File: src/rtl/list_sum_sink_if.sv
// ============================================================================
//  Module      : list_sum_sink_if
//  Description : dfd list-stream handshake bundle (req/ack/eol/value).
//                The producer (list source) is the master: it drives
//                ack/eol/value and observes req. The consumer (list sink)
//                is the slave: it drives req and observes ack/eol/value.
//  Ports       : none (signal bundle only)
//                req    - element request, consumer -> producer
//                ack    - one-cycle producer strobe; eol/value valid with it
//                eol    - end of list; value ignored when set
//                value  - list element, N bits
//  Revision    : 1.0 - initial release
// ============================================================================
`default_nettype none

interface list_sum_sink_if #(
    parameter int N = 8
) ();
    logic         req;
    logic         ack;
    logic         eol;
    logic [N-1:0] value;

    modport master (input req, output ack, output eol, output value);
    modport slave  (output req, input ack, input eol, input value);
endinterface

`default_nettype wire

File: src/rtl/list_sum_sink.sv
// ============================================================================
//  Module      : list_sum_sink
//  Description : Downstream consumer of a dfd list stream. On a ready/done
//                call it requests list elements one at a time and sums them
//                until end-of-list, then presents result/count/overflow with
//                done held until the caller drops ready.
//  Ports       : clock       - system clock, rising edge
//                reset_n     - asynchronous active-low reset
//                ready       - call request (level, held for whole call)
//                done        - result valid, held until ready falls
//                result      - sum of consumed elements mod 2^ACC_W
//                count       - number of elements consumed (saturating)
//                overflow    - sticky carry-out of the accumulator
//                timeout_err - only with LIST_SUM_TIMEOUT_EN: REQ timed out
//                lst         - list handshake (slave side)
//  Options     : LIST_SUM_TIMEOUT_EN - adds TIMEOUT parameter, timeout_err
//                port and a no-ack watchdog in the request state.
//  Revision    : 1.0 - initial release
// ============================================================================
`default_nettype none

module list_sum_sink #(
    parameter int N     = 8,
    parameter int ACC_W = 16,   // must be >= N
    parameter int CNT_W = 8
`ifdef LIST_SUM_TIMEOUT_EN
    ,
    parameter int TIMEOUT = 1024
`endif
) (
    input  wire logic             clock,
    input  wire logic             reset_n,
    input  wire logic             ready,
    output logic                  done,
    output logic [ACC_W-1:0]      result,
    output logic [CNT_W-1:0]      count,
    output logic                  overflow,
`ifdef LIST_SUM_TIMEOUT_EN
    output logic                  timeout_err,
`endif
    list_sum_sink_if.slave        lst
);

    typedef enum logic [1:0] {
        S_IDLE = 2'd0,
        S_REQ  = 2'd1,
        S_GAP  = 2'd2,
        S_DONE = 2'd3
    } state_t;

    state_t             state_q, state_d;
    logic [ACC_W-1:0]   result_q, result_d;
    logic [CNT_W-1:0]   count_q, count_d;
    logic               overflow_q, overflow_d;

    logic [N-1:0]       value_w;
    logic [ACC_W:0]     sum_w;      // extra MSB is the carry-out

    assign value_w = lst.value;
    assign sum_w   = {1'b0, result_q} + (ACC_W + 1)'(value_w);

`ifdef LIST_SUM_TIMEOUT_EN
    localparam int TMO_W = $clog2(TIMEOUT + 1);
    localparam logic [TMO_W-1:0] TMO_LAST = TMO_W'(TIMEOUT - 1);

    logic [TMO_W-1:0]   tmo_cnt_q, tmo_cnt_d;
    logic               terr_q, terr_d;
`endif

    // Outputs are pure decodes of state so that an asynchronous reset drops
    // req/done immediately without waiting for a clock edge.
    assign lst.req  = (state_q == S_REQ);
    assign done     = (state_q == S_DONE);
    assign result   = result_q;
    assign count    = count_q;
    assign overflow = overflow_q;
`ifdef LIST_SUM_TIMEOUT_EN
    assign timeout_err = terr_q;
`endif

    always_ff @(posedge clock or negedge reset_n) begin
        if (!reset_n) begin
            state_q    <= S_IDLE;
            result_q   <= '0;
            count_q    <= '0;
            overflow_q <= 1'b0;
`ifdef LIST_SUM_TIMEOUT_EN
            tmo_cnt_q  <= '0;
            terr_q     <= 1'b0;
`endif
        end else begin
            state_q    <= state_d;
            result_q   <= result_d;
            count_q    <= count_d;
            overflow_q <= overflow_d;
`ifdef LIST_SUM_TIMEOUT_EN
            tmo_cnt_q  <= tmo_cnt_d;
            terr_q     <= terr_d;
`endif
        end
    end

    always_comb begin
        state_d    = state_q;
        result_d   = result_q;
        count_d    = count_q;
        overflow_d = overflow_q;
`ifdef LIST_SUM_TIMEOUT_EN
        // Cleared by default: only an ack-less REQ cycle advances it.
        tmo_cnt_d  = '0;
        terr_d     = terr_q;
`endif
        case (state_q)
            S_IDLE: begin
                if (ready) begin
                    result_d   = '0;
                    count_d    = '0;
                    overflow_d = 1'b0;
`ifdef LIST_SUM_TIMEOUT_EN
                    terr_d     = 1'b0;
`endif
                    state_d    = S_REQ;
                end
            end
            S_REQ: begin
                // Abort has priority over a same-cycle ack.
                if (!ready) begin
                    state_d = S_IDLE;
                end else if (lst.ack) begin
                    if (lst.eol) begin
                        state_d = S_DONE;
                    end else begin
                        result_d   = sum_w[ACC_W-1:0];
                        overflow_d = overflow_q | sum_w[ACC_W];
                        if (count_q != '1) begin
                            count_d = count_q + CNT_W'(1);
                        end
                        state_d = S_GAP;
                    end
                end
`ifdef LIST_SUM_TIMEOUT_EN
                else if (tmo_cnt_q == TMO_LAST) begin
                    terr_d  = 1'b1;
                    state_d = S_DONE;
                end else begin
                    tmo_cnt_d = tmo_cnt_q + TMO_W'(1);
                end
`endif
            end
            S_GAP: begin
                // One req-low cycle between elements.
                state_d = ready ? S_REQ : S_IDLE;
            end
            S_DONE: begin
                if (!ready) begin
                    state_d = S_IDLE;
                end
            end
            default: begin
                state_d = S_IDLE;
            end
        endcase
    end

endmodule

`default_nettype wire

File: src/flat_wrapper.sv
// flat-port wrapper written by rule: the top's interface ports become plain ports
module list_sum_sink_flat 
#(
    parameter int N     = 8,
    parameter int ACC_W = 16,                  
    parameter int CNT_W = 8

)
  (clock, reset_n, ready, done, result, count, overflow, lst_req, lst_ack, lst_eol, lst_value);
  list_sum_sink_if #(.N(N)) lst_i ();
  input  wire logic clock;
  input  wire logic reset_n;
  input  wire logic ready;
  output logic done;
  output logic [ACC_W-1:0] result;
  output logic [CNT_W-1:0] count;
  output logic overflow;
  output wire logic [$bits(lst_i.req)-1:0] lst_req;
  input wire logic [$bits(lst_i.ack)-1:0] lst_ack;
  input wire logic [$bits(lst_i.eol)-1:0] lst_eol;
  input wire logic [$bits(lst_i.value)-1:0] lst_value;
  assign lst_req = lst_i.req;
  assign lst_i.ack = lst_ack;
  assign lst_i.eol = lst_eol;
  assign lst_i.value = lst_value;
  list_sum_sink #(.N(N), .ACC_W(ACC_W), .CNT_W(CNT_W)) u_core (.clock(clock), .reset_n(reset_n), .ready(ready), .done(done), .result(result), .count(count), .overflow(overflow), .lst(lst_i));
endmodule
File: config.mk
export PLATFORM = ihp-sg13g2
export DESIGN_NAME = list_sum_sink_flat
export DESIGN_NICKNAME = d
export VERILOG_FILES = /design/src/rtl/list_sum_sink_if.sv /design/src/rtl/list_sum_sink.sv /design/src/flat_wrapper.sv
export SDC_FILE = /design/constraint.sdc
export NUM_CORES = 1
export LEC_CHECK = 0
export BUFFER_PORTS_ARGS = -buffer_cell sg13g2_buf_1
export CAP_MARGIN = 20
export CORE_MARGIN = 24
export CORE_UTILIZATION = 39
export CTS_CLUSTER_DIAMETER = 120
export CTS_CLUSTER_SIZE = 6
export DETAILED_ROUTE_END_ITERATION = 10
export PLACE_DENSITY = 0.71
export REMOVE_ABC_BUFFERS = 1
export SLEW_MARGIN = 20
export SYNTH_ARGS = -nofsm -noshare
export SYNTH_HDL_FRONTEND = slang
export SYNTH_SLANG_ARGS = --single-unit
File: constraint.sdc
create_clock -name clock -period 1.7 [get_ports clock]
set_input_delay 0.34 -clock clock [delete_from_list [all_inputs] [get_ports clock]]
set_output_delay 0.34 -clock clock [all_outputs]
set_load 0.02 [all_outputs]
After elaboration in Yosys (flattened, before gate mapping)

Cells that the tools add are included.

Add/sub/neg operators: 2
Multiply operators: 0
Divide/modulo/power cells: 0
Magnitude comparators: 0
Equality and inequality tests: 11
Shift operators: 0
Multiplexer cells: 23
Bitwise operators: 1
Reductions and logical operators: 5

Operators with widths:

| cell                | count |
|---|---|
| $mux 16             | 4 |
| $mux 8              | 5 |
| $pmux 16 s2         | 1 |
| $add 16x8->17       | 1 |
| $pmux 8 s2          | 1 |
| $add 8x1->8 const B | 1 |
| $mux 2              | 4 |
| $ne 2x2->1 const B  | 4 |
| $ne 8x8->1 const B  | 1 |
| $pmux 2 s4          | 1 |
| $mux 1              | 6 |
| $reduce_and 6->1    | 1 |
| $reduce_and 5->1    | 1 |
| $eq 2x2->1 const B  | 2 |
| $ne 2x1->1 const B  | 2 |
| $ne 3x2->1 const B  | 1 |
| $reduce_and 3->1    | 1 |
| $eq 2x1->1 const B  | 1 |
| $logic_not 2->1     | 1 |
| $pmux 1 s2          | 1 |
| $reduce_bool 2->1   | 1 |
| $or 1x1->1          | 1 |

Register bits after elaboration: 27
Latch bits: 0
Bits in writable memories: 0
Memory bits (read-only): 0
Input port bits: 13
Output and inout bits: 27
Word-level logic and storage cells: 46
Memories kept: 0

Logic depth before layout (Yosys ltp)

Gate-level depths: netlist (run 1).

Depth after elaboration: 6
Depth in mapped cells: 9
Mapped depth without buffers: 7

Least setup slack after synthesis (run 1)

OpenSTA, ideal clock, no wires.

Path kind: input-to-reg
Start point: input port lst_value[0]
End point: register u_core.result_q[11] (netlist: u_core.result[11])
Setup time: 0.124 ns
Data arrival time: 1.353 ns
Required time: 1.576 ns
Path slack: 0.223 ns
Cell stages on the path: 8
Cell sequence: nand3_1 a221oi_1 o21ai_1 o21ai_1 nor3_2 buf_8 or3_1 a21oi_2

Longest elaborated chain between the ends: 5

RTL lines:

| item                 | line                 | source |
|---|---|---|
| start, declared      | flat_wrapper.sv:21   | `input wire logic [$bits(lst_i.value)-1:0] lst_value;` |
| $add 16x8->17        | list_sum_sink.sv:60  | `assign sum_w = {1'b0, result_q} + (ACC_W + 1)'(value_w);` |
| $mux 16              | list_sum_sink.sv:130 | `if (lst.eol) begin` |
| $mux 16              | list_sum_sink.sv:129 | `end else if (lst.ack) begin` |
| $mux 16              | list_sum_sink.sv:127 | `if (!ready) begin` |
| $pmux 16 s2          | list_sum_sink.sv:113 | `case (state_q)` |
| end signal, assigned | list_sum_sink.sv:93  | `result_q <= result_d;` |
| end, declared        | list_sum_sink.sv:52  | `logic [ACC_W-1:0] result_q, result_d;` |

No other way between the ends. The select of a mux whose other input is x is not followed.
A chain may end at the register's enable or synchronous reset.

Worst setup path after layout (run 1)

Start point: register u_core.result_q[0] (netlist: u_core.result[0])
End point: register u_core.result_q[12] (netlist: u_core.result[12])

Longest elaborated chain between the ends: 5

RTL lines:

| item          | line |
|---|---|
| $add 16x8->17 | list_sum_sink.sv:60 |
| $mux 16       | list_sum_sink.sv:130 |
| $mux 16       | list_sum_sink.sv:129 |
| $mux 16       | list_sum_sink.sv:127 |
| $pmux 16 s2   | list_sum_sink.sv:113 |

No other way between the ends. The select of a mux whose other input is x is not followed.

==> results summary, run 1 <==
The run finished with clean final reports. The worst-case IR drop observed on VDD is 5.82 mV. The share of the synthesized area in the top cell type is 44.4%.

The synthesized netlist cell count came out at 199. For this run, the top clock speed supported by timing is 666 MHz. The number of nets in the layout came out at 268. The count of pins over their slew limit was 0. The worst-skew pair later-pin latency is 0.20 ns. The count of input and output buffers is 39. The count of instances resized after the clock tree is built came out at 0. The initial utilization of the core area, before any placement, comes to 41.0%. The post-synth design cell area is 0.00298 sq mm. Entering global routing, the biggest net connects 9 pins. The number of antenna diodes in the final layout is 0.

In this run the horizontal extent of the chip is 135 microns. The count of routing violations after the opening detailed-route iteration came out at 74. Combinational logic burns 18.7% of the power. A synthesized cell averages 15.0 sq um. The maximum fanout encountered on the critical timing path came out at 8. TritonCTS built the clock tree. The wire length per cell came out at 23.5 microns. The I/O pin count came out at 40. The share of power burned in the clock network came out at 16.0%. In this run, distinct cell masters in the synthesized netlist total 30.

The final-report hold violation count is 0. Global routing used 11.5% of the available Metal2 tracks. The largest clock skew in the final design came out at 0.00416 ns. sg13g2_dfrbpq_1 takes more of the synthesized area than any other cell. The switching power came out at 0.000365 W.

For this design, the CTS-stage hold fixing added 0 buffers. The final critical path time including I/O delays and setup is 1.50 ns. The root buffer cell is sg13g2_buf_4. The global routing Metal3 resource utilization came out at 7.21%.

The internal power of the cells is 0.00116 W. The area of the core came out at 0.00726 sq mm. The path class of the tightest hold or removal check is flop to flop. The iteration count of the initial detailed-routing pass is 4. The share of cells above drive strength 1 is 6.69%. Summing all placed instances gives a cell area of 0.00331 sq mm.

The wire length of the first global-routing pass is 9370 microns. Measured in cells, the most critical reg-to-reg path has a length of 8. The proportion of power drawn by flip-flops and latches came out at 65.3%. Dividing the final minimum period by the clock period gives 88.3%.

The remaining design rule violation count is 0. For this design the ratio of total power to cell area is 450 mW/mm^2. Setup violations remaining at the end of the flow were counted as 0. During tapcell insertion the tool placed 0 well taps. The antenna violation net count after detailed routing is 0.

The max-fanout violation count came out at 0. Counting instances, the worst hold path has a depth of 2. The cell with the most instances after synthesis is sg13g2_o21ai_1. The critical path arrival came out at 1.57 ns.

Measured against its own limit, the worst slew margin works out to 90.8%. Once the clock tree was built, the setup fixing pass inserted 0 buffers. The critical path required time is 1.77 ns. Global routing used 4.55% of the available tracks across all layers. From synthesis to final layout, the design area changed by 13.8%. The flop and latch count out of synthesis is 27. The vias after detailed routing came out at 1503.

TritonCTS created 5 clock buffers. The yosys synthesis warning count is 1. The post-detailed-placement half-perimeter wirelength is 4750 microns. Clock-pin slew was measured on the worst setup and hold paths at 0.05 ns. The chip height is 135 microns. The critical path launch point type is a flop. The cell area after layout is 0.00339 sq mm. Routability-driven placement finished with a final weighted congestion of 0.487. Setup repair after global routing left no endpoint under its margin. The global routing stage identified its most utilized layer as Metal2. After synthesis, the cell types taking the most area are sg13g2_dfrbpq_1 (44%), sg13g2_o21ai_1 (10%), sg13g2_nor2_1 (4.9%). STA classifies the critical path endpoint as a flop. The area of the die came out at 0.0183 sq mm. In this run the number of H-tree levels came out at 2. The final layout contains routed wiring with a total length of 5970 microns. The clock passes through at most 2 buffers. Max-cap violations in this run came to 0. Among all flip-flop cells after synthesis, the most frequent one is sg13g2_dfrbpq_1. Summed over all cells, the static leakage comes to 251 nW. The share of total power consumed by net switching came out at 24.0%. The commonest cells after synthesis are sg13g2_o21ai_1 (33), sg13g2_dfrbpq_1 (27), sg13g2_nor2_1 (20). The count of standard-cell rows came out at 22. The total congestion overflow after global routing is 0. The initial antenna violation count was 0. The critical path is of the flop to flop type.

The worst reg-to-reg setup slack is 0.20 ns. The vias per cell came out at 5.92. The share of synthesized area occupied by flip-flops and latches is 44.4%. Cells fill 46.7% of the core in the end.

For this run, global-route usage on Metal4 was measured as 0%. The number of clock sinks came out at 27. For the pin with the worst max-slew slack, the measured transition is 0.232 ns. The via count of the first global-routing pass is 1534.

The final-layout setup total negative slack came out at 0 ns.
## path summary, 6_finish.rpt
| check | start | endpoint |
|---|---|---|
| worst max-delay path | u_core.result[0]$_DFFE_PN0P_ | u_core.result[12]$_DFFE_PN0P_ |
| worst min-delay path | u_core.count[7]$_DFFE_PN0P_ | u_core.count[7]$_DFFE_PN0P_ |
| worst max register to register | u_core.result[0]$_DFFE_PN0P_ | u_core.result[12]$_DFFE_PN0P_ |
| worst min register to register | u_core.count[7]$_DFFE_PN0P_ | u_core.count[7]$_DFFE_PN0P_ |
| max in group asynchronous | reset_n | u_core.count[5]$_DFFE_PN0P_ |
| min in group asynchronous | reset_n | u_core.result[3]$_DFFE_PN0P_ |
## logic make-up after synthesis
group,after synthesis,share of synthesized area [%]
multiplexers,3,1.89
AO/OA/AOI/OAI,58,19.1
flip-flops,27,44.4
XOR/XNOR,8,3.90
AND/OR/NAND/NOR,84,25.8
buffers and inverters,19,4.88
## worst max-delay path: stages (launching register included)
cell	delay, ns
sg13g2_dfrbpq_1	0.25
sg13g2_nand3_1	0.13
sg13g2_a221oi_1	0.23
sg13g2_o21ai_1	0.17
sg13g2_o21ai_1	0.15
sg13g2_nor3_2	0.10
sg13g2_buf_1	0.14
sg13g2_or3_1	0.15
sg13g2_a21oi_1	0.07
## sequential cells by signal (all words and copies together), names as in the netlist
name             cells
u_core.result       16
u_core.overflow      1
u_core.count         8
u_core.state_q       2
## layer usage
layer / wire (microns) / vias to the layer above
Metal1: - / 821
Metal2: 3300 / 667
Metal3: 2620 / 15
Metal4: 45 / 0
Metal5: 0 / -
## area by class of cell
class                           count  area [sq um]
Timing Repair Buffer               55           408
Clock buffer                        5          72.6
Sequential cell                    27          1320
Multi-Input combinational cell    153          1510
Fill cell                         454          3880
Clock inverter                      1          5.44
Inverter                           13          70.8
## power by group through the flow
stage,combinational [W],clock [W],sequential (W)
final,0.000285,0.000244,0.000994
after global routing,0.000320,0.000276,0.00100
after CTS,0.000290,0.000253,0.000994
after detailed placement,0.000289,0,0.00101
after global placement,0.000285,0,0.00100
after floorplan,0.000152,0,0.00103
## per-stage QoR
stage	power, W	hold WS [ns]	worst slack [ns]	std cells
finish	0.00152	0.295	0.199	254
global route	0.00160	0.311	0.0451	254
CTS	0.00154	0.301	0.205	254
detailed placement	0.00130	0.286	0.0111	248
global placement	0.00129	0.285	0.0687	248
floorplan	0.00118	0.312	0.149	193
## layout by cell type (no fill, tap or decap), drive strengths merged, types with 4 or more instances in the layout
| cell type | n |
|---|---|
| and2 | 5 |
| a21o | 5 |
| buf | 60 |
| a21oi | 17 |
| xnor2 | 8 |
| inv | 14 |
| nor3 | 7 |
| nand3 | 9 |
| o21ai | 33 |
| nand2 | 19 |
| nor2b | 4 |
| or3 | 7 |
| nor2 | 20 |
| dfrbpq | 27 |
| nand2b | 4 |
No activity file was read; power rests on OpenSTA's default activity.
==> run 2: changes to the inputs <==
--- a/config.mk
+++ b/config.mk
@@ -5,6 +5,7 @@
 export SDC_FILE = /design/constraint.sdc
 export NUM_CORES = 1
 export LEC_CHECK = 0
+export ABC_AREA = 1
 export BUFFER_PORTS_ARGS = -buffer_cell sg13g2_buf_1
 export CAP_MARGIN = 20
 export CORE_MARGIN = 24
==> run 2 against run 1 <==
- clock power decreased by 2%
- global-route usage decreased by 0.31 points
- clock skew decreased by 0.0017 ns
- sequential power increased by 4%
- synthesized cell count increased by 0.50%
- via count decreased by 8.2%
- power increased by 9.9%
- combinational power increased by 41%
- critical endpoint is now u_core.result[13]$_DFFE_PN0P_
- largest power group unchanged
==> results summary, run 2 <==
The flow ran to the end, and the final reports show no timing, DRC or antenna violations. The antenna diode instance count is 0 (unchanged). The library cell used most frequently in the layout, excluding fill and tap cells, is sg13g2_buf_1.

The wire length per cell is 19.6 microns (-16%). The level count of the clock H-tree was 2 (unchanged). The count of non-filler cells in the finished layout came out at 261 (+2.8%). The clock tree from TritonCTS is built. The sequential standard cell area is 0.00132 sq mm (+0.14%).

The wire length of the first global-routing pass is 8480 microns (-9.5%). The final-layout setup total negative slack came to 0 ns (unchanged). The starting density of the core is 41.3% (+0.29 points). The normalized max-slew margin came to 90.1% (-0.64 points). The end-of-flow core utilization came to 48.5% (+1.8 points).

The synthesized netlist cell count came out at 200 (+0.50%). The critical path arrival is 1.59 ns (+0.02 ns). The I/O pin count is 40 (unchanged). The number of buffers added by the clock tree synthesis step is 5 (unchanged). The flop and latch count out of synthesis is 27 (unchanged). STA classifies the critical path endpoint as a flop. The cell type with the largest total area after synthesis is sg13g2_dfrbpq_1. The total power per unit cell area came out at 518 mW/mm^2 (+15%).

The post-synth design cell area is 0.00275 sq mm (-7.6%). The number of buffers inserted for hold repair after clock tree synthesis came out at 0 (unchanged). The share of synthesized area occupied by flip-flops and latches is 48.1% (+3.6 points). The count of routing violations after the opening detailed-route iteration is 74 (unchanged). The area of the die is 0.0174 sq mm (-4.9%).

The internal power of the cells came out at 0.00124 W (+7.3%). The max-fanout violation count came out at 0 (unchanged). The count of standard-cell rows is 21 (-4.5%). STA classifies the critical path startpoint as an input port. Ranked by total cell area, the synthesized netlist is headed by sg13g2_dfrbpq_1 (48%), sg13g2_inv_1 (7.9%), sg13g2_nand2_1 (6.9%). The clock transition time at the flip-flop clock pins of the worst setup and hold paths is 0.05 ns (about the same). The area of the core is 0.00667 sq mm (-8.2%). The critical path required time is 1.77 ns (about the same). The maximum fanout encountered on the critical timing path is 3 (-5). The number of flip-flops in the largest register is 16 (unchanged).

The last weighted congestion value of the routability-driven placer was 0.501 (+2.8%). Tracing the worst setup path back leads to its startpoint at lst_value[1]. The commonest cells after synthesis are sg13g2_inv_1 (40), sg13g2_dfrbpq_1 (27), sg13g2_nand2_1 (26). The startpoint-to-endpoint class of the critical path is input port to flop. The fmax was 657 MHz (-1.4%).

The slew of the pin with the lowest slew margin is 0.248 ns (+0.0160 ns). The final critical path time including I/O delays and setup is 1.52 ns (+0.0218 ns). The wire length on Metal2 is 2600 microns (-21%).

The post-route clock period utilization is 89.5% (+1.3 points). The share of power burned in the clock network came out at 14.2% (-1.8 points). The yosys synthesis warning count was 1 (unchanged).

The initial antenna violation count came out at 0 (unchanged). In the synthesized netlist the dominant register cell turns out to be sg13g2_dfrbpq_1. The worst setup slack after layout was 0.178 ns (-0.0218 ns). The number of maximum-capacitance constraint violations came out at 0 (unchanged). The chip height is 132 microns (-2.5%). The iteration count of the initial detailed-routing pass came out at 4 (unchanged). The startpoint identified for the worst hold timing path is u_core.overflow$_DFFE_PN0P_. The worst-skew pair later-pin latency is 0.19 ns (about the same). The vias after detailed routing came out at 1380 (-8.2%).

The count of pins over their slew limit came out at 0 (unchanged). In the layout the commonest cells are sg13g2_buf_1 (57), sg13g2_inv_1 (40), sg13g2_nand2_1 (26), sg13g2_dfrbpq_1 (26), sg13g2_nor2_1 (22). The proportion of power drawn by flip-flops and latches is 61.8% (-3.5 points). The pre-CTS setup slack is -0.0356 ns (-0.0467 ns). The filler cell count came out at 415 (-8.6%). The final-report hold violation count came out at 0 (unchanged). The worst-case vdd ir drop is 4.46 mV (-23%). The length of routed Metal4 wiring came to 37 microns (-18%).

The path category of the worst min-delay check is flop to flop. The sum of internal, switching and leakage power was 0.00167 W (+9.9%). The root buffer cell is sg13g2_buf_4. The deepest clock path buffer count is 2 (unchanged).

The final number of setup-violating endpoints is 0 (unchanged). The remaining design rule violation count came to 0 (unchanged). The number of clock sinks is 27 (unchanged).

The switching power came out at 0.000431 W (+18%). The number of nets in the layout was 275 (+2.6%). The share of total power in combinational logic is 24.0% (+5.3 points). The average cell area after synthesis came out at 13.8 sq um (-8.0%). The horizontal die dimension is 132 microns (-2.5%). The total congestion overflow after global routing came to 0 (unchanged). The share of total power consumed by net switching is 25.7% (+1.8 points). The pin count of the biggest net entering global routing is 9 (unchanged). The total instance count after detailed placement came to 251 (+1.2%). The via count of the first global-routing pass is 1433 (-6.6%). The well-tap cell count is 0 (unchanged). Among all cell types in the netlist, the one instantiated most often is sg13g2_inv_1. The total wire length after detailed routing is 5130 microns (-14%). The total leakage power came to 225 nW (-11%). The reg-to-reg critical path startpoint is u_core.result[0]$_DFFE_PN0P_. The Metal3 wire length is 2480 microns (-5.0%).

The largest clock skew in the final design was 0.00249 ns (-0.00167 ns). The vias per cell came out at 5.29 (-11%). The share of cells above drive strength 1 was 7.28% (+0.59 points).

The all-layer global routing usage is 4.23% (-0.31 points). The share of the synthesized area in the top cell type is 48.1% (+3.6 points). The post-detailed-placement half-perimeter wirelength is 4240 microns (-11%). The signed area change from the synthesized netlist to the final layout came out at 17.4%. The count of input and output buffers came out at 39 (unchanged). The count of different cell masters after synthesis came out at 20 (-33%). The antenna violation net count after detailed routing was 0 (unchanged). The total area of multi-input combinational cells was 0.00120 sq mm (-21%).
[run 2: per-stage QoR]
step / area, sq um / hold WS [ns]
after floorplan: 2730 / 0.283
after global placement: 3120 / 0.288
after detailed placement: 3120 / 0.288
after CTS: 3190 / 0.307
after global routing: 3230 / 0.326
final: 3230 / 0.301
[run 2: logic make-up (layout without fill, tap and decap cells)]
group / count (synthesis) / after routing / share of synthesized area, %
buffers and inverters: 42 / 103 / 8.70
AOI/OAI and AO/OA: 38 / 38 / 12.7
and+or+nand+nor: 88 / 88 / 27.9
xor gates and xnor gates: 5 / 5 / 2.64
DFF: 27 / 27 / 48.1
[run 2: cell type report]
class	count	share of cell area, %
inverters	40	6.79
flip-flops and latches	27	41.0
multi-input cells	131	37.0
clock inverters	1	0.168
repair buffers	57	12.8
clock buffers	5	2.25
[run 2: power groups by stage]
stage / Combinational (W) / Clock (W) / Sequential (W)
CTS: 0.000397 / 0.000248 / 0.00103
floorplan: 0.000220 / 0 / 0.00109
finish: 0.000401 / 0.000238 / 0.00103
global placement: 0.000393 / 0 / 0.00104
detailed placement: 0.000394 / 0 / 0.00105
global route: 0.000455 / 0.000270 / 0.00105
[run 2: what timing repair did]
item / CTS / global route
resized for setup: 0 / 3
endpoints found under the setup margin: 0 / 7
setup buffers: 0 / 4
[run 2: worst max-delay path: stages]
cell,delay (ns)
sg13g2_buf_1,0.06
sg13g2_nor2_1,0.05
sg13g2_o21ai_1,0.14
sg13g2_nand2_2,0.08
sg13g2_nand2_2,0.05
sg13g2_nand2_2,0.05
sg13g2_nand2_2,0.05
sg13g2_nand2_2,0.06
sg13g2_nand2_2,0.04
sg13g2_nand3_1,0.10
sg13g2_nand2_2,0.06
sg13g2_nand4_1,0.14
sg13g2_nand3b_1,0.19
sg13g2_nor2b_1,0.08
sg13g2_nor2_1,0.05
sg13g2_a21oi_1,0.07
[run 2: layer usage]
layer / vias up / track usage, % / share of wire, %
Metal5: - / 0 / 0
Metal4: 0 / 0 / 0.72
Metal2: 584 / 9.81 / 51
Metal1: 782 / - / -
Metal3: 14 / 7.38 / 48
[run 2: worst paths after layout]
kind	endpoint	slack [ns]	cells after the start
worst max-delay path	u_core.result[13]$_DFFE_PN0P_	0.18	16
worst min-delay path	u_core.overflow$_DFFE_PN0P_	0.30	2
worst max register to register	u_core.result[13]$_DFFE_PN0P_	0.18	15
worst min register to register	u_core.overflow$_DFFE_PN0P_	0.30	2
max in group asynchronous	u_core.result[12]$_DFFE_PN0P_	0.99	2
min in group asynchronous	u_core.count[4]$_DFFE_PN0P_	0.41	1
==> run 3: changes to the inputs <==
--- a/config.mk
+++ b/config.mk
@@ -6,14 +6,14 @@
 export NUM_CORES = 1
 export LEC_CHECK = 0
 export ABC_AREA = 1
-export BUFFER_PORTS_ARGS = -buffer_cell sg13g2_buf_1
 export CAP_MARGIN = 20
 export CORE_MARGIN = 24
 export CORE_UTILIZATION = 39
 export CTS_CLUSTER_DIAMETER = 120
 export CTS_CLUSTER_SIZE = 6
 export DETAILED_ROUTE_END_ITERATION = 10
-export PLACE_DENSITY = 0.71
+export DONT_BUFFER_PORTS = 1
+export PLACE_DENSITY = 0.65
 export REMOVE_ABC_BUFFERS = 1
 export SLEW_MARGIN = 20
 export SYNTH_ARGS = -nofsm -noshare
==> constraint.sdc (replaced) <==
create_clock -name clock -period 1.5 [get_ports clock]
set_input_delay 0.3 -clock clock [delete_from_list [all_inputs] [get_ports clock]]
set_output_delay 0.3 -clock clock [all_outputs]
set_load 0.02 [all_outputs]
==> run 3 against run 2 <==
- the run now ends with setup timing unresolved
- core utilization up 5.1 points
- sequential share of layout area down 3.9 points
- wire length up 29%
- highest routed layer unchanged
- worst setup slack worse by 0.33 ns
- non-clock buffer count up 31
- clock skew up 0.0053 ns
- critical path type is now flop to primary output
==> results summary, run 3 (synthesized netlist as in run 2, its figures left out) <==
The internal power of the cells is 0.00151 W (+21%). The filler cell count came out at 401 (-3.4%). The startpoint-to-endpoint class of the critical path is flop to primary output. The wire length of the first global-routing pass came to 9360 microns (+10%). The largest clock skew in the final design was 0.00779 ns (+0.00530 ns). The fmax is 605 MHz.

The switching power is 0.000563 W (+31%). The proportion of power drawn by flip-flops and latches was 57.6% (-4.2 points). In the layout the commonest cells are sg13g2_buf_1 (76), sg13g2_inv_1 (39), sg13g2_dfrbpq_1 (26). The number of clock sinks is 27 (unchanged). The share of power burned in the clock network is 13.7% (-0.5 points).

The maximum fanout encountered on the critical timing path is 2 (-1). The clock transition time at the flip-flop clock pins of the worst setup and hold paths is 0.05 ns (about the same). The I/O pin count came to 40 (unchanged). The starting density of the core came to 41.3% (unchanged). The worst-case vdd ir drop is 7.35 mV (+65%). The cell with the most instances on the worst path is sg13g2_buf_1. The count of routing violations after the opening detailed-route iteration came out at 124 (+68%).

The worst setup path is captured at a primary output. The slowest stage of the critical path belongs to the cell sg13g2_dfrbpq_1. Setup repair after global routing could not meet its margin everywhere.

The total buffers and inverters traversed by the critical path was 13 (+12). The count of pins over their slew limit came to 0 (unchanged). The count of standard-cell rows is 21 (unchanged). The post-detailed-placement half-perimeter wirelength is 4280 microns (+0.92%). The total wire length after detailed routing is 6600 microns (+29%). The routed design could run at a clock period as short as 1.65 ns.

The end-of-flow core utilization is 53.6% (+5.1 points). The area of the die came out at 0.0174 sq mm (unchanged). The chip height is 132 microns (unchanged). TritonCTS built the clock tree. The critical path arrival is 1.35 ns (-0.24 ns). The horizontal die dimension came to 132 microns (unchanged).

The count of input and output buffers came to 0 (-100%). The final-report hold violation count came out at 0 (unchanged). The vias per cell was 5.51 (+4.2%).

The via count of the first global-routing pass is 1493 (+4.2%). In this run the clock root is driven by a sg13g2_buf_4. The pre-CTS setup slack came out at -0.118 ns (-0.0824 ns). The total congestion overflow after global routing came to 0 (unchanged). The slew of the pin with the lowest slew margin came out at 0.213 ns (-0.0348 ns).

The number of maximum-capacitance constraint violations is 0 (unchanged). The worst setup slack after layout is -0.154 ns (-0.331 ns). The final number of setup-violating endpoints is 10 (+10). The wire length on Metal2 is 3540 microns (+36%).

The number of buffers added by the clock tree synthesis step is 5 (unchanged). The level count of the clock H-tree is 2 (unchanged). The max-fanout violation count was 0 (unchanged). The length of routed Metal4 wiring is 330 microns (+790%). Compared with the post-synthesis result, the final layout area differs by 29.9%. The normalized max-slew margin is 91.5% (+1.4 points). The critical path launch point type is a flop. The total power per unit cell area was 580 mW/mm^2 (+12%). The total leakage power came out at 208 nW (-7.3%). The vias after detailed routing is 1608 (+17%). Grouping stages by cell kind, the critical path spends the most delay in buffers and inverters. The initial antenna violation count came out at 0 (unchanged). The pin count of the biggest net entering global routing came out at 28 (+19). The area of the core came out at 0.00667 sq mm (unchanged). The biggest cell delay along the critical path is 0.21 ns (+0.02 ns). The worst path uses 110% of the clock period. The number of buffers inserted for hold repair after clock tree synthesis is 0 (unchanged). The critical path required time came to 1.20 ns (-0.57 ns).

The antenna diode instance count was 0 (unchanged). The deepest clock path buffer count was 2 (unchanged). The share of total power consumed by net switching is 27.2% (+1.4 points). The share of cells above drive strength 1 is 15.8% (+8.5 points). The count of non-filler cells in the finished layout was 292 (+12%). The start point of the critical path is u_core.result[0]$_DFFE_PN0P_. The worst-skew pair later-pin latency is 0.20 ns (about the same). The run finished, with violations left. The iteration count of the initial detailed-routing pass came out at 4 (unchanged). The Metal3 wire length came out at 2720 microns (+9.7%). Traced cell by cell, the critical path runs through buf_1 -> buf_1 -> buf_1 -> buf_1 -> buf_1 -> buf_1 -> buf_1 -> buf_1 -> buf_1 -> buf_1 -> buf_1 -> buf_2 -> buf_8.

The final reports fail on setup timing. The number of nets in the layout came out at 306 (+11%). The antenna violation net count after detailed routing came out at 0 (unchanged). The number of flip-flops in the largest register is 16 (unchanged). The well-tap cell count is 0 (unchanged). The all-layer global routing usage is 4.78% (+0.55 points). The worst hold-check slack is 0.198 ns (-0.103 ns). The last weighted congestion value of the routability-driven placer was 0.504 (+0.68%).

The wire length per cell is 22.6 microns (+15%). The reg-to-reg critical path startpoint is u_core.result[0]$_DFFE_PN0P_. The most common library cell in the layout ignoring fill and taps is sg13g2_buf_1. The remaining design rule violation count is 0 (unchanged). The total instance count after detailed placement is 227 (-9.6%).

The share of total power in combinational logic was 28.6% (+4.6 points). The path category of the worst min-delay check is input port to asynchronous set/reset pin.
[run 3: changes by cell type in the layout (fill, tap and decap cells not counted), sizes merged]
cell  change
buf      +31
[run 3: through the flow]
step / setup TNS (ns) / total power (W) / cell area (sq um)
3_3_place_gp: -0.269 / 0.00161 / 2950
2_1_floorplan: -0.876 / 0.00148 / 2730
4_1_cts: -0.0104 / 0.00197 / 3270
5_1_grt: -2.26 / 0.00219 / 3570
6_report: -0.467 / 0.00207 / 3570
3_5_place_dp: -0.645 / 0.00162 / 2950
[run 3: path summary, 6_finish.rpt]
path | endpoint | slack (ns) | depth (start not counted)
setup / recovery | result[0] | -0.15 | 13
hold / removal | u_core.count[5]$_DFFE_PN0P_ | 0.20 | 0
setup reg to reg | u_core.result[1]$_DFFE_PN0P_ | -0.08 | 19
hold reg to reg | u_core.state_q[1]$_DFFE_PN0P_ | 0.32 | 2
max in group asynchronous | u_core.result[7]$_DFFE_PN0P_ | 1.27 | 0
min in group clock | u_core.state_q[1]$_DFFE_PN0P_ | 0.20 | 2
[run 3: worst reg2reg max path: cells and delay by family, from the launching register on]
kind / cells / stage delay, ns
buffers and inverters: 15 / 1.02
AOI/OAI and AO/OA: 1 / 0.05
and+or+nand+nor: 3 / 0.21
DFF: 1 / 0.21
[run 3: final cells by class]
class                   count  area [sq um]  share of cell area (%)
flip-flops and latches     27          1320                    37.1
inverters                  40           221                    6.19
multi-input cells         131          1260                    35.1
clock inverters             1          5.44                   0.152
repair buffers             88           695                    19.4
clock buffers               5          72.6                    2.03
[run 3: layer usage]
layer | vias up | share of wire, % | track usage, %
Metal5 | - | 0 | 0
Metal4 | 0 | 5.0 | 0.105
Metal3 | 47 | 41 | 7.66
Metal2 | 719 | 54 | 11.9
Metal1 | 842 | - | -
[run 3: what timing repair did]
action / CTS / global route
pin swaps: 2 / 6
setup buffers: 33 / 33
gates resized for setup: 3 / 27
setup endpoints to repair: 10 / 18
[run 3: power by group through the flow]
stage               Sequential (W)  Clock (W)  Combinational (W)
finish                     0.00119   0.000285           0.000594
detailed placement         0.00121          0           0.000411
global route               0.00121   0.000320           0.000660
global placement           0.00121          0           0.000406
floorplan                  0.00123          0           0.000250
CTS                        0.00119   0.000293           0.000479
